--- config.mk ---
export PLATFORM = ihp-sg13g2
export DESIGN_NAME = sum_engine
export DESIGN_NICKNAME = d
export VERILOG_FILES = /design/src/rtl/sum_engine.sv
export SDC_FILE = /design/constraint.sdc
export NUM_CORES = 1
export LEC_CHECK = 0
export BUFFER_PORTS_ARGS = -buffer_cell sg13g2_buf_2
export CELL_PAD_IN_SITES_DETAIL_PLACEMENT = 0
export CELL_PAD_IN_SITES_GLOBAL_PLACEMENT = 1
export CORE_ASPECT_RATIO = 0.6
export CORE_MARGIN = 20
export CORE_UTILIZATION = 39
export DETAILED_ROUTE_END_ITERATION = 16
export PLACE_DENSITY = 0.65
export SYNTH_ARGS = -nofsm -noshare
export SYNTH_HDL_FRONTEND = slang
export SYNTH_SLANG_ARGS = --single-unit
--- constraint.sdc ---
create_clock -name clk -period 4.5 [get_ports clk]
set_clock_uncertainty 0.15 [all_clocks]
set_input_delay 0.225 -clock clk [delete_from_list [all_inputs] [get_ports clk]]
set_output_delay 0.225 -clock clk [all_outputs]
set_load 0.1 [all_outputs]
--- src/rtl/sum_engine.sv ---
// sum_engine: multi-cycle summation controller plus datapath.
// Computes step + 2*step + 3*step + ... over all terms <= limit, modulo
// 2^WIDTH, and flags whether the result wrapped. A six-state controller
// (IDLE, INIT, CHECK, ADD, OUT, DONE) sequences a small accumulator datapath.
// The controller decodes one-cycle strobes that tell the datapath what to do
// on the next rising edge.

module sum_engine #(
    parameter int WIDTH = 8,
    parameter int CNT_W = 8
) (
    input  logic             clk,
    input  logic             rst,
    input  logic             start,
    input  logic [CNT_W-1:0] limit,
    input  logic [CNT_W-1:0] step,
    output logic [WIDTH-1:0] outPort,
    output logic             busy,
    output logic             done,
    output logic             overflow
);

    // The accumulator add must cover whichever of the sum and the term is
    // wider, plus one bit so that a carry out of the WIDTH-bit sum is visible.
    localparam int SUM_W = ((WIDTH > CNT_W) ? WIDTH : CNT_W) + 1;

    typedef enum logic [2:0] {
        IDLE,
        INIT,
        CHECK,
        ADD,
        OUT,
        DONE
    } state_t;

    state_t state_q;
    state_t state_d;

    // Operands captured when a request is accepted, so input changes during
    // a run have no effect on it.
    logic [CNT_W-1:0] limit_q;
    logic [CNT_W-1:0] step_q;

    // Loop state: i is the most recently added term, sum the running total.
    logic [CNT_W-1:0] i_q;
    logic [WIDTH-1:0] sum_q;
    logic             wrap_q;

    // Controller strobes, decoded from the current state.
    logic accept;
    logic clear_loop;
    logic do_add;
    logic load_result;

    // Datapath combinational results.
    logic [CNT_W:0]   i_next;
    logic             more_terms;
    logic [SUM_W-1:0] sum_ext;
    logic             sum_carry;

    // ------------------------------------------------------------------
    // Datapath arithmetic
    // ------------------------------------------------------------------

    // Next term and its bound check, one bit wider than the counter so the
    // candidate term can never wrap back under the limit.
    always_comb begin
        i_next     = {1'b0, i_q} + {1'b0, step_q};
        more_terms = (i_next <= {1'b0, limit_q});
    end

    // Accumulate the next term with enough headroom to see the carry out.
    always_comb begin
        sum_ext   = SUM_W'(sum_q) + SUM_W'(i_next);
        sum_carry = |sum_ext[SUM_W-1:WIDTH];
    end

    // ------------------------------------------------------------------
    // Controller: state register / next state / outputs
    // ------------------------------------------------------------------

    // State register; reset returns the controller to IDLE at once.
    always_ff @(posedge clk or negedge rst) begin
        // NOTE: all clocked state uses non-blocking assignments so every
        // register samples pre-edge values regardless of block ordering.
        if (!rst) begin
            state_q <= IDLE;
        end else begin
            state_q <= state_d;
        end
    end

    // Next-state logic; start is only looked at in IDLE.
    always_comb begin
        // NOTE: default assignment first so no path leaves state_d unassigned,
        // which would otherwise infer a latch.
        state_d = state_q;
        unique case (state_q)
            IDLE:    if (start) state_d = INIT;
            INIT:    state_d = CHECK;
            CHECK:   state_d = more_terms ? ADD : OUT;
            ADD:     state_d = CHECK;
            OUT:     state_d = DONE;
            DONE:    state_d = IDLE;
            default: state_d = IDLE;
        endcase
    end

    // Moore outputs and datapath strobes decoded from the current state.
    always_comb begin
        busy        = 1'b1;
        done        = 1'b0;
        accept      = 1'b0;
        clear_loop  = 1'b0;
        do_add      = 1'b0;
        load_result = 1'b0;
        unique case (state_q)
            IDLE: begin
                busy   = 1'b0;
                accept = start;
            end
            INIT:    clear_loop  = 1'b1;
            CHECK:   ;
            ADD:     do_add      = 1'b1;
            OUT:     load_result = 1'b1;
            DONE:    done        = 1'b1;
            default: busy        = 1'b0;
        endcase
    end

    // ------------------------------------------------------------------
    // Datapath registers
    // ------------------------------------------------------------------

    // Capture the request operands; a zero step would never terminate, so
    // it is replaced by one.
    always_ff @(posedge clk or negedge rst) begin
        if (!rst) begin
            limit_q <= '0;
            step_q  <= '0;
        end else if (accept) begin
            limit_q <= limit;
            step_q  <= (step == '0) ? CNT_W'(1) : step;
        end
    end

    // Loop counter, running sum and sticky wrap flag for the current run.
    always_ff @(posedge clk or negedge rst) begin
        if (!rst) begin
            i_q    <= '0;
            sum_q  <= '0;
            wrap_q <= 1'b0;
        end else if (clear_loop) begin
            i_q    <= '0;
            sum_q  <= '0;
            wrap_q <= 1'b0;
        end else if (do_add) begin
            // i_next fits in CNT_W bits here because it passed the bound check.
            i_q    <= i_next[CNT_W-1:0];
            sum_q  <= sum_ext[WIDTH-1:0];
            wrap_q <= wrap_q | sum_carry;
        end
    end

    // Published result; holds from one OUT edge to the next.
    always_ff @(posedge clk or negedge rst) begin
        if (!rst) begin
            outPort  <= '0;
            overflow <= 1'b0;
        end else if (load_result) begin
            outPort  <= sum_q;
            overflow <= wrap_q;
        end
    end

endmodule

# Word-level counts from Yosys, hierarchy flattened
# Cells that the tools add are included.
[word_totals] output_inout_bits=11 word_cells=39 reg_bits=45
[classes] order_cmp=1 n_addsub=2 eq_ne=6 bitwise=1 reduce_logical=5 mux=16
[op_table] operator="$mux 8" count=5
[op_table] operator="$pmux 3 s4" count=1
[op_table] operator="$add 8x8->9" count=1
[op_table] operator="$add 8x9->9" count=1
[op_table] operator="$le 9x8->1" count=1
[op_table] operator="$logic_not 8->1" count=1
[op_table] operator="$mux 1" count=8
[op_table] operator="$eq 3x2->1 const B" count=2
[op_table] operator="$eq 3x3->1 const B" count=2
[op_table] operator="$mux 3" count=2
[op_table] operator="$reduce_or 5->1" count=1
[op_table] operator="$eq 3x1->1 const B" count=1
[op_table] operator="$logic_not 3->1" count=1
[op_table] operator="$ne 2x2->1 const B" count=1
[op_table] operator="$reduce_bool 2->1" count=1
[op_table] operator="$reduce_or 2->1" count=1
[op_table] operator="$or 1x1->1" count=1

# Logic depth before layout (Yosys ltp)
# Gate-level depths: netlist of the first run.
[logic_depth] ltp_word=5 mapped_depth=12 ltp_nobuf=11

# Least setup slack after synthesis of the first run
# Ideal clock, no wire load.
[synth_path] kind="register to register" start="reg i_q[1]" end="reg sum_q[7]" path_stages_with_launch=13 arrival_time_ps=1718 slack_ps=2513 required_time_ps=4231 n_path_buf=1 path_cell_list="dfrbpq_1 buf_16 a22oi_1 nor2_1 a221oi_1 or3_1 xnor2_1 o21ai_1 nand4_1 a21oi_2 xnor2_1 mux2_1 a21o_1"
[synth_via] elab_chain_len=4
[synth_lines] element="from (decl)" line_no="45" text="logic [CNT_W-1:0] i_q;"
[synth_lines] element="from (signal assigned)" line_no="159" text="i_q <= i_next[CNT_W-1:0];"
[synth_lines] element="$add 8x8->9" line_no="68" text="i_next = {1'b0, i_q} + {1'b0, step_q};"
[synth_lines] element="$add 8x9->9" line_no="74" text="sum_ext = SUM_W'(sum_q) + SUM_W'(i_next);"
[synth_lines] element="$mux 8" line_no="157" text="end else if (do_add) begin"
[synth_lines] element="$mux 8" line_no="153" text="end else if (clear_loop) begin"
[synth_lines] element="to (signal assigned)" line_no="160" text="sum_q <= sum_ext[WIDTH-1:0];"
[synth_lines] element="to (decl)" line_no="46" text="logic [WIDTH-1:0] sum_q;"
# Every way passes these cells. The select of a mux whose other input is x is not followed.
# A chain may end at the register's enable or synchronous reset.

# Worst setup path in the final report of the first run
# Ends and elaborated chain as after synthesis.

==> run_results.csv, run 1 <==
group,metric,value,unit
placed_design,place_area,5310,sq um
flow_run,cap_viol_max_count,0,
final_layout,finish.instance_area,5530,sq um
synth,netlist_area,5150,sq um
critical_path,critPathTopFamily,"simple AND/OR/NAND/NOR gates",
routing,wl,9.16,mm
pwr,power.internal,0.694,mW
routing,viasPerCell,6.20,
routing,wire_per_inst,25.3,um
sta,final.period_utilization,52.5,%
sta,max_freq,423,MHz
synth,seq_area_frac_synth,42.8,%
pwr,combPwrFrac,1.5,%
synth,ys.flop_type,"dfrbpq_1",
critical_path,crit_required,4.41,ns
synth,ys_types,30,
critical_path,crit_path_start_kind,"flip-flop",
sta,finalSetupViolCount,0,
critical_path,path_common_cell,"nand4_1",
synth,synth.largest_area_cell,"dfrbpq_1",
routing,via_count,2246,
placed_design,hpwlAfterDp,7.40,mm
sta,hold_violations,0,
routing,drc,0,
clocking,cts_max_level,3,
final_layout,fillers,716,
floorplan,design.core.area,12300,sq um
synth,syn_area_per_cell,16.4,sq um
pwr,ir_drop,1.04,mV
critical_path,max_stage_delay,0.24,ns
clocking,clk_latency,0.17,ns
synth,synth_area_leaders,"dfrbpq_1, mux2_1, o21ai_1",
placed_design,place.gp.congestion,0.502,
clocking,postCtsResizedCells,0,
synth,netlist_instances,314,
routing,drt_iter0_drc,94,
final_layout,num_antenna_cells,0,
pwr,p_sw_share,13.5,%
global_routing,grt_pass1_wl,14.3,mm
critical_path,critPathCaptureType,"flip-flop",
clocking,cts_sinks,45,
final_layout,regArea,2200,sq um
synth,synth.top_cell.area_share,42.8,%
global_routing,grt_usage,5.30,%
pwr,leakagePower,455,nW
critical_path,critical_path_class,"reg -> reg",
hold_path,hp-class,"in -> reg",
floorplan,die_w,188,um
sta,drv_fanout,0,
synth,synth-seq-cells,45,
outcome,run_status,"completed",
routing,drtAntennaViolNets,0,
placed_design,port_buffers,29,
critical_path,path_buf_inv,1,
pwr,clock_power_share,31.2,%
sta,finalMaxSlewViolations,0,
global_routing,antenna_found_initial,0,
sta,tightest_slew,0.304,ns
sta,rsz0062_at_grt,"no",
final_layout,fin_util,45.0,%
floorplan,die_h,129,um
synth,synth_most_common_cell,"dfrbpq_1",
sta,slew_headroom,87.9,%
final_layout,area_growth,7.36,%
pwr,pwr-share-seq,67.3,%
final_layout,layout-drive-gt1-share,11.6,%
floorplan,start_util,41.9,%
global_routing,grt_max_degree,9,
critical_path,worst_path_max_delay_cell,"o21ai_1",
floorplan,die_area,24300,sq um
critical_path,path_cells,"buf_1 > and3_2 > nor4_1 > a221oi_1 > nand3_1 > o21ai_1 > nand4_1 > nand4_1 > a21oi_2 > xnor2_1 > mux2_1 > a21o_1",
floorplan,n_tap_cell,0,
global_routing,gr-total-overflow,0,
synth,syn-num-nets,333,
floorplan,num_rows,22,
final_layout,nets,380,
synth,yosysWarnings,1,
clocking,cts_buffers,9,
final_layout,multi_input_area,2540,sq um
critical_path,worstPathArrival,2.27,ns
floorplan,ioPinCount,30,
clocking,cts_buffer_depth,2,
sta,finalSetupTns,0,ns
pwr,p_switching,0.108,mW
global_routing,grt_pass1_vias,2353,
critical_path,crit_path_max_fanout,8,
clocking,cts_tree,"done",
clocking,clock-root-buffer,"buf_8",
clocking,cts_setup_buffers,0,
pwr,p_per_area,145,nW/um^2
sta,min_period,2.36,ns
synth,ys_top_cells_by_count,"dfrbpq_1, mux2_1, o21ai_1",
clocking,cts.clk_slew.worst_paths,0.03,ns
clocking,ctsHoldBuffers,0,
routing,first_pass_iters,4,
flip-flops by register name, summed over array words and instances, names as in the netlist:
register  flops
limit_q       8
overflow      1
outPort       8
state_q       3
sum_q         8
i_q           8
step_q        8
wrap_q        1
routing by layer:
layer | vias up | track usage [%] | wire length (um) | part of all wire (%)
Metal3 | 26 | 10.8 | 5220 | 57
Metal5 | - | 0 | 0 | 0
Metal1 | 1228 | - | - | -
Metal2 | 992 | 10.3 | 3850 | 42
Metal4 | 0 | 0 | 84 | 0.92
stage by stage:
step	cells	hold WS (ns)	power [mW]	setup slack (ns)
6_report	362	0.0945	0.802	2.14
5_1_grt	362	0.0765	0.825	1.98
4_1_cts	362	0.0812	0.809	2.17
3_5_place_dp	350	0.149	0.557	2.19
3_3_place_gp	350	0.137	0.557	2.26
2_1_floorplan	314	0.120	0.546	2.51
final timing paths:
kind                            cells past startpoint    endpoint  slack (ns)  startpoint
worst max-delay path                               12    sum_q[7]        2.14      i_q[1]
worst min-delay path                                2  limit_q[7]        0.09    limit[7]
worst max register to register                     12    sum_q[7]        2.14      i_q[1]
worst min register to register                      2      wrap_q        0.16      wrap_q
max in group asynchronous                           5  outPort[1]        3.12         rst
min in group asynchronous                           1   step_q[1]        0.12         rst
area by class of cell:
type / count / area share [%]
multi-input cells: 228 / 45.8
flip-flops and latches: 45 / 39.8
repair buffers: 51 / 7.64
clock buffers: 9 / 3.84
inverters: 26 / 2.56
clock inverters: 3 / 0.295
power by group through the flow:
stage,Combinational (mW),Clock [mW],Sequential [mW]
global placement,0.0123,0,0.545
finish,0.0123,0.250,0.540
global route,0.0137,0.272,0.539
detailed placement,0.0124,0,0.545
floorplan,0.000431,0,0.545
CTS,0.0125,0.257,0.540
cell usage in the layout, fill, tap and decap left out:
cell type   n
and3_2      1
or2_2       1
xnor2_1    15
nand3_1     6
nand4_1     5
nand2b_1    5
nor4_1      5
and3_1      2
xor2_1      5
nor3_1     12
and2_1      9
a22oi_1    16
dfrbpq_1   45
a21o_1     12
buf_8       9
or2_1       7
or3_1       5
mux2_1     28
a21oi_1    13
nor2_1     20
buf_2      29
buf_1      22
inv_1      29
nand2_1    17
nand3b_1    2
a21oi_2     2
a221oi_1    6
o21ai_1    28
nor2b_1     6
logic make-up (layout without fill, tap and decap cells):
family | Yosys count | count (layout) | synth area share (%)
AO/OA/AOI/OAI | 77 | 77 | 15.8
flip-flops | 45 | 45 | 42.8
AND/OR/NAND/NOR | 103 | 103 | 17.9
XOR/XNOR | 20 | 20 | 5.63
multiplexers | 28 | 28 | 9.86
buffers and inverters | 41 | 89 | 8.03
Power figures use the tool's default switching activity.
==> run 2, diff against run 1 <==
--- a/config.mk
+++ b/config.mk
@@ -12,7 +12,7 @@
 export CORE_MARGIN = 20
 export CORE_UTILIZATION = 39
 export DETAILED_ROUTE_END_ITERATION = 16
-export PLACE_DENSITY = 0.65
+export PLACE_DENSITY = 0.68
 export SYNTH_ARGS = -nofsm -noshare
 export SYNTH_HDL_FRONTEND = slang
 export SYNTH_SLANG_ARGS = --single-unit
==> constraint.sdc (replaced) <==
create_clock -name clk -period 2.1 [get_ports clk]
set_clock_uncertainty 0.15 [all_clocks]
set_input_delay 0.105 -clock clk [delete_from_list [all_inputs] [get_ports clk]]
set_output_delay 0.105 -clock clk [all_outputs]
set_load 0.1 [all_outputs]
==> run 2 against run 1 <==
  * Sequential cell count is the same
  * First-iteration DRC count grew 9.6%
  * Sequential power grew 110%
  * Global-route usage grew 0.18 points
  * Critical path depth is the same
  * Maximum frequency grew 15%
  * Critical path type unchanged
  * Critical endpoint unchanged
  * Largest cell class unchanged
  * Highest routed layer unchanged
==> run_results.csv, run 2 (synthesis gave the netlist of run 1 again) <==
group,metric,value,unit
outcome,run_status,"completed",
final_layout,layout-drive-gt1-share,16.2,%
global_routing,grt_usage,5.48,%
global_routing,grt_pass1_wl,15.0,mm
routing,viasPerCell,5.91,
routing,drtAntennaViolNets,0,
placed_design,placedCellCount,374,
floorplan,design.core.area,12300,sq um
placed_design,place_area,5480,sq um
final_layout,nets,432,
clocking,cts_tree,"done",
pwr,leakagePower,418,nW
global_routing,grt_pass1_vias,2524,
critical_path,crit_path_start_kind,"flip-flop",
sta,min_period,2.06,ns
routing,drt_iter0_drc,103,
routing,wl,9.58,mm
final_layout,num_antenna_cells,0,
hold_path,hp-class,"in -> reg",
sta,slew_headroom,86.8,%
final_layout,regArea,2220,sq um
flow_run,cap_viol_max_count,0,
final_layout,area_growth,19.2,%
sta,finalSetupTns,0,ns
sta,final.period_utilization,98.0,%
routing,drc,0,
floorplan,die_w,188,um
pwr,combPwrFrac,2.7,%
critical_path,worstPathArrival,1.97,ns
floorplan,start_util,41.9,%
pwr,p_sw_share,13.2,%
clocking,cts_buffer_depth,2,
sta,finalWorstSetupSlack,0.0426,ns
final_layout,stdcell_count,414,
sta,rsz0062_at_grt,"yes",
clocking,cts_max_level,3,
critical_path,crit_required,2.01,ns
global_routing,grt_max_degree,9,
pwr,finalPower,1.73,mW
pwr,pwr-share-seq,66.8,%
final_layout,fin_util,50.0,%
clocking,cts.clk_slew.worst_paths,0.03,ns
floorplan,num_rows,22,
sta,drv_fanout,0,
placed_design,port_buffers,29,
clocking,clock-root-buffer,"buf_8",
pwr,ir_drop,4.13,mV
sta,max_freq,486,MHz
final_layout,fillers,726,
sta,finalSetupViolCount,0,
floorplan,n_tap_cell,0,
pwr,clock_power_share,30.5,%
final_layout,final_cell_mix,"buf_1, dfrbpq_1, buf_2, inv_1",
routing,first_pass_iters,4,
placed_design,dp_slack,-0.0286,ns
clocking,cts_buffers,9,
global_routing,gr-total-overflow,0,
critical_path,crit_path_max_fanout,7,
critical_path,critical_path_class,"reg -> reg",
final_layout,finish.instance_area,6140,sq um
clocking,clk_latency,0.17,ns
placed_design,place.gp.congestion,0.509,
clocking,cts_sinks,45,
sta,finalMaxSlewViolations,0,
sta,tightest_slew,0.331,ns
critical_path,critPathCaptureType,"flip-flop",
floorplan,die_h,129,um
placed_design,hpwlAfterDp,7.59,mm
sta,hold_violations,0,
final_layout,final_common_cell,"buf_1",
final_layout,multi_input_area,2560,sq um
sta,whs,0.0873,ns
pwr,p_per_area,282,nW/um^2
pwr,p_switching,0.228,mW
floorplan,die_area,24300,sq um
routing,wire_per_inst,23.1,um
routing,via_count,2446,
floorplan,ioPinCount,30,
pwr,power.internal,1.50,mW
global_routing,antenna_found_initial,0,
==> run 2: cell types whose count changed in the layout (fill, tap and decap cells not counted), sizes merged <==
cell         change
buf             +35
dlygate4sd3     +17
==> run 2: worst max-delay path, cell delays in order (launching register included) <==
cell      delay (ns)
dfrbpq_2        0.22
a22oi_1         0.14
o21ai_1         0.12
buf_2           0.11
a22oi_1         0.07
o21ai_1         0.16
o21ai_1         0.15
nand4_1         0.07
nand4_1         0.19
a21oi_2         0.15
xnor2_1         0.12
mux2_1          0.18
a21o_1          0.11
==> run 2: final timing paths <==
| check | cells after the start | slack [ns] | start | end |
|---|---|---|---|---|
| min in group asynchronous | 2 | 0.37 | rst | limit_q[6] |
| worst min-delay path | 5 | 0.09 | start | state_q[0] |
| worst max-delay path | 12 | 0.04 | i_q[1] | sum_q[7] |
| worst max register to register | 12 | 0.04 | i_q[1] | sum_q[7] |
| worst min register to register | 1 | 0.16 | outPort[0] | outPort[0] |
| max in group asynchronous | 5 | 0.83 | rst | outPort[3] |
==> run 2: power groups by stage <==
stage          logic, mW  clock network, mW  registers [mW]
2_1_floorplan   0.000875                  0            1.17
3_3_place_gp      0.0265                  0            1.17
3_5_place_dp      0.0273                  0            1.17
4_1_cts           0.0463              0.546            1.16
5_1_grt           0.0499              0.577            1.16
6_report          0.0461              0.529            1.16
==> run 2: final cells by class <==
| type | count | area share [%] |
|---|---|---|
| Multi-Input combinational cell | 228 | 41.7 |
| Sequential cell | 45 | 36.1 |
| Clock buffer | 9 | 3.46 |
| Clock inverter | 3 | 0.266 |
| Inverter | 26 | 2.30 |
| Timing Repair Buffer | 103 | 16.2 |
==> run 2: what timing repair did <==
item                                   CTS  global route
setup endpoints to repair                3             7
gates resized for setup                  1            22
endpoints found under the hold margin   19             0
setup buffers                            1            10
pin swaps                                1            28
hold buffers                            17             0
==> run 2: layer usage <==
layer	up-vias	track usage, %	wire, um
Metal5	-	0	0
Metal4	0	0.0581	108
Metal3	31	10.7	5260
Metal2	1080	11.1	4210
Metal1	1335	-	-
==> run 3, diff against run 2 <==
==> config.mk (replaced) <==
export PLATFORM = ihp-sg13g2
export DESIGN_NAME = sum_engine
export DESIGN_NICKNAME = d
export VERILOG_FILES = /design/src/rtl/sum_engine.sv
export SDC_FILE = /design/constraint.sdc
export NUM_CORES = 1
export LEC_CHECK = 0
export BUFFER_PORTS_ARGS = -buffer_cell sg13g2_buf_2
export CELL_PAD_IN_SITES_DETAIL_PLACEMENT = 1
export CELL_PAD_IN_SITES_GLOBAL_PLACEMENT = 2
export CORE_ASPECT_RATIO = 0.6
export CORE_MARGIN = 20
export CORE_UTILIZATION = 36
export DETAILED_ROUTE_END_ITERATION = 16
export PLACE_DENSITY = 0.74
export RECOVER_POWER = 25
export SYNTH_ARGS = -nofsm -noshare
export SYNTH_HDL_FRONTEND = slang
export SYNTH_SLANG_ARGS = --single-unit
==> run 3 against run 2 <==
  * The run now ends with negative setup slack unresolved
  * Critical endpoint is now wrap_q
  * Worst setup slack worse by 0.078 ns
  * Critical path depth is 2 higher
  * Sequential share of layout area is 0.37 points higher
==> run_results.csv, run 3 (synthesis gave the netlist of run 1 again) <==
group,metric,value,unit
outcome,run_status,"complete, but fails checks",
outcome,violations,"negative setup slack",
global_routing,grt_pass1_vias,2659,
clocking,cts_max_level,3,
global_routing,grt_pass1_wl,16.2,mm
hold_path,hold_end,"state_q[0]",
sta,finalMaxSlewViolations,0,
floorplan,design.core.area,13400,sq um
placed_design,place.gp.congestion,0.508,
critical_path,worstPathArrival,2.04,ns
final_layout,layout-drive-gt1-share,16.0,%
hold_path,hold_path_depth,5,
floorplan,start_util,38.5,%
clocking,cts_buffer_depth,2,
sta,max_freq,468,MHz
pwr,p_per_area,288,nW/um^2
routing,drt_iter0_drc,90,
final_layout,fin_util,45.4,%
final_layout,num_antenna_cells,0,
critical_path,crit_path_start_kind,"flip-flop",
routing,first_pass_iters,4,
floorplan,die_h,133,um
routing,wl,10.4,mm
global_routing,grt_max_degree,9,
pwr,ir_drop,2.37,mV
final_layout,fillers,930,
routing,via_count,2492,
global_routing,gr-total-overflow,0,
floorplan,ioPinCount,30,
routing,drt-metal2-wl,4.68,mm
clocking,cts_buffers,9,
final_layout,area_growth,17.9,%
placed_design,port_buffers,29,
clocking,cts_tree,"done",
floorplan,n_tap_cell,0,
pwr,leakagePower,456,nW
critical_path,crit_path_max_fanout,5,
final_layout,final_cell_mix,"buf_1, dfrbpq_1, buf_2, inv_1",
placed_design,placedCellCount,370,
sta,rsz0062_at_grt,"yes",
sta,min_period,2.14,ns
sta,whs,0.0745,ns
pwr,finalPower,1.75,mW
clocking,clk_latency,0.18,ns
sta,final.period_utilization,102,%
global_routing,antenna_found_initial,0,
routing,metal4_length,104,um
global_routing,grt_usage,5.46,%
floorplan,die_w,194,um
sta,tightest_slew,0.472,ns
critical_path,critPathCaptureType,"flip-flop",
hold_path,hp-class,"in -> reg",
routing,highest_layer,"Metal4",
critical_path,r2r-start,"i_q[1]",
critical_path,r2r_cells,14,
sta,hold_violations,0,
routing,viasPerCell,6.12,
routing,drtAntennaViolNets,0,
clocking,cts_sinks,45,
sta,slew_headroom,81.2,%
final_layout,final_common_cell,"buf_1",
sta,finalWorstSetupSlack,-0.0351,ns
sta,finalSetupViolCount,3,
routing,drc,0,
routing,wl_metal3,5.65,mm
final_layout,nets,425,
final_layout,stdcell_count,407,
floorplan,num_rows,23,
routing,wire_per_inst,25.6,um
hold_path,worstHoldStart,"start",
critical_path,r2r_slack,-0.04,ns
critical_path,r2r_end,"wrap_q",
clocking,cts.clk_slew.worst_paths,0.03,ns
placed_design,hpwlAfterDp,8.17,mm
flow_run,cap_viol_max_count,0,
critical_path,crit_required,2.00,ns
sta,drv_fanout,0,
floorplan,die_area,25800,sq um
critical_path,critical_path_class,"reg -> reg",
sta,finalSetupTns,-0.0768,ns
clocking,clock-root-buffer,"buf_8",
run 3: worst max-delay path by stage:
stage               slack [ns]       from       end
finish                   -0.04     i_q[1]    wrap_q
global route             -0.19     i_q[0]  sum_q[6]
CTS                      0.005     i_q[3]  sum_q[6]
detailed placement       -0.12  step_q[2]  sum_q[6]
global placement          0.01  step_q[2]  sum_q[6]
floorplan                 0.11     i_q[1]  sum_q[7]
run 3: metal layers:
metal   up-vias  global-route usage [%]
Metal1     1323                       -
Metal3       24                    10.8
Metal2     1145                    11.0
Metal5        -                       0
Metal4        0                       0
run 3: critical path, cell delays in order, from the launching register on:
cell      delay [ns]
dfrbpq_2        0.21
and3_2          0.17
nor4_2          0.05
a221oi_1        0.22
nand3_1         0.12
buf_2           0.11
o21ai_1         0.16
buf_1           0.12
nand4_1         0.11
nand4_1         0.09
a21oi_2         0.10
buf_8           0.09
a21o_1          0.10
or3_1           0.14
o21ai_1         0.08
run 3: timing repair:
item / in CTS / in global routing
setup buffers: 1 / 8
gates resized for setup: 9 / 9
endpoints found under the setup margin: 5 / 8
hold buffers: 16 / 0
endpoints found under the hold margin: 16 / 0
pin swaps: 5 / 11
run 3: power by group:
part           switching [mW]  internal, mW
clock                   0.228         0.319
combinational          0.0187        0.0265
sequential                  0          1.16
run 3: per-stage QoR:
step	instance area (sq um)	setup WS (ns)
final	6080	-0.0351
after global routing	6080	-0.190
after CTS	5990	0.00457
after detailed placement	5470	-0.115
after global placement	5470	0.0102
after floorplan	5150	0.113
run 3: layout make-up:
type / count / area (sq um) / share of cell area, %
Inverter: 26 / 142 / 2.33
Timing Repair Buffer: 96 / 927 / 15.3
Clock buffer: 9 / 212 / 3.49
Multi-Input combinational cell: 228 / 2560 / 42.2
Sequential cell: 45 / 2220 / 36.5
Clock inverter: 3 / 16.3 / 0.269
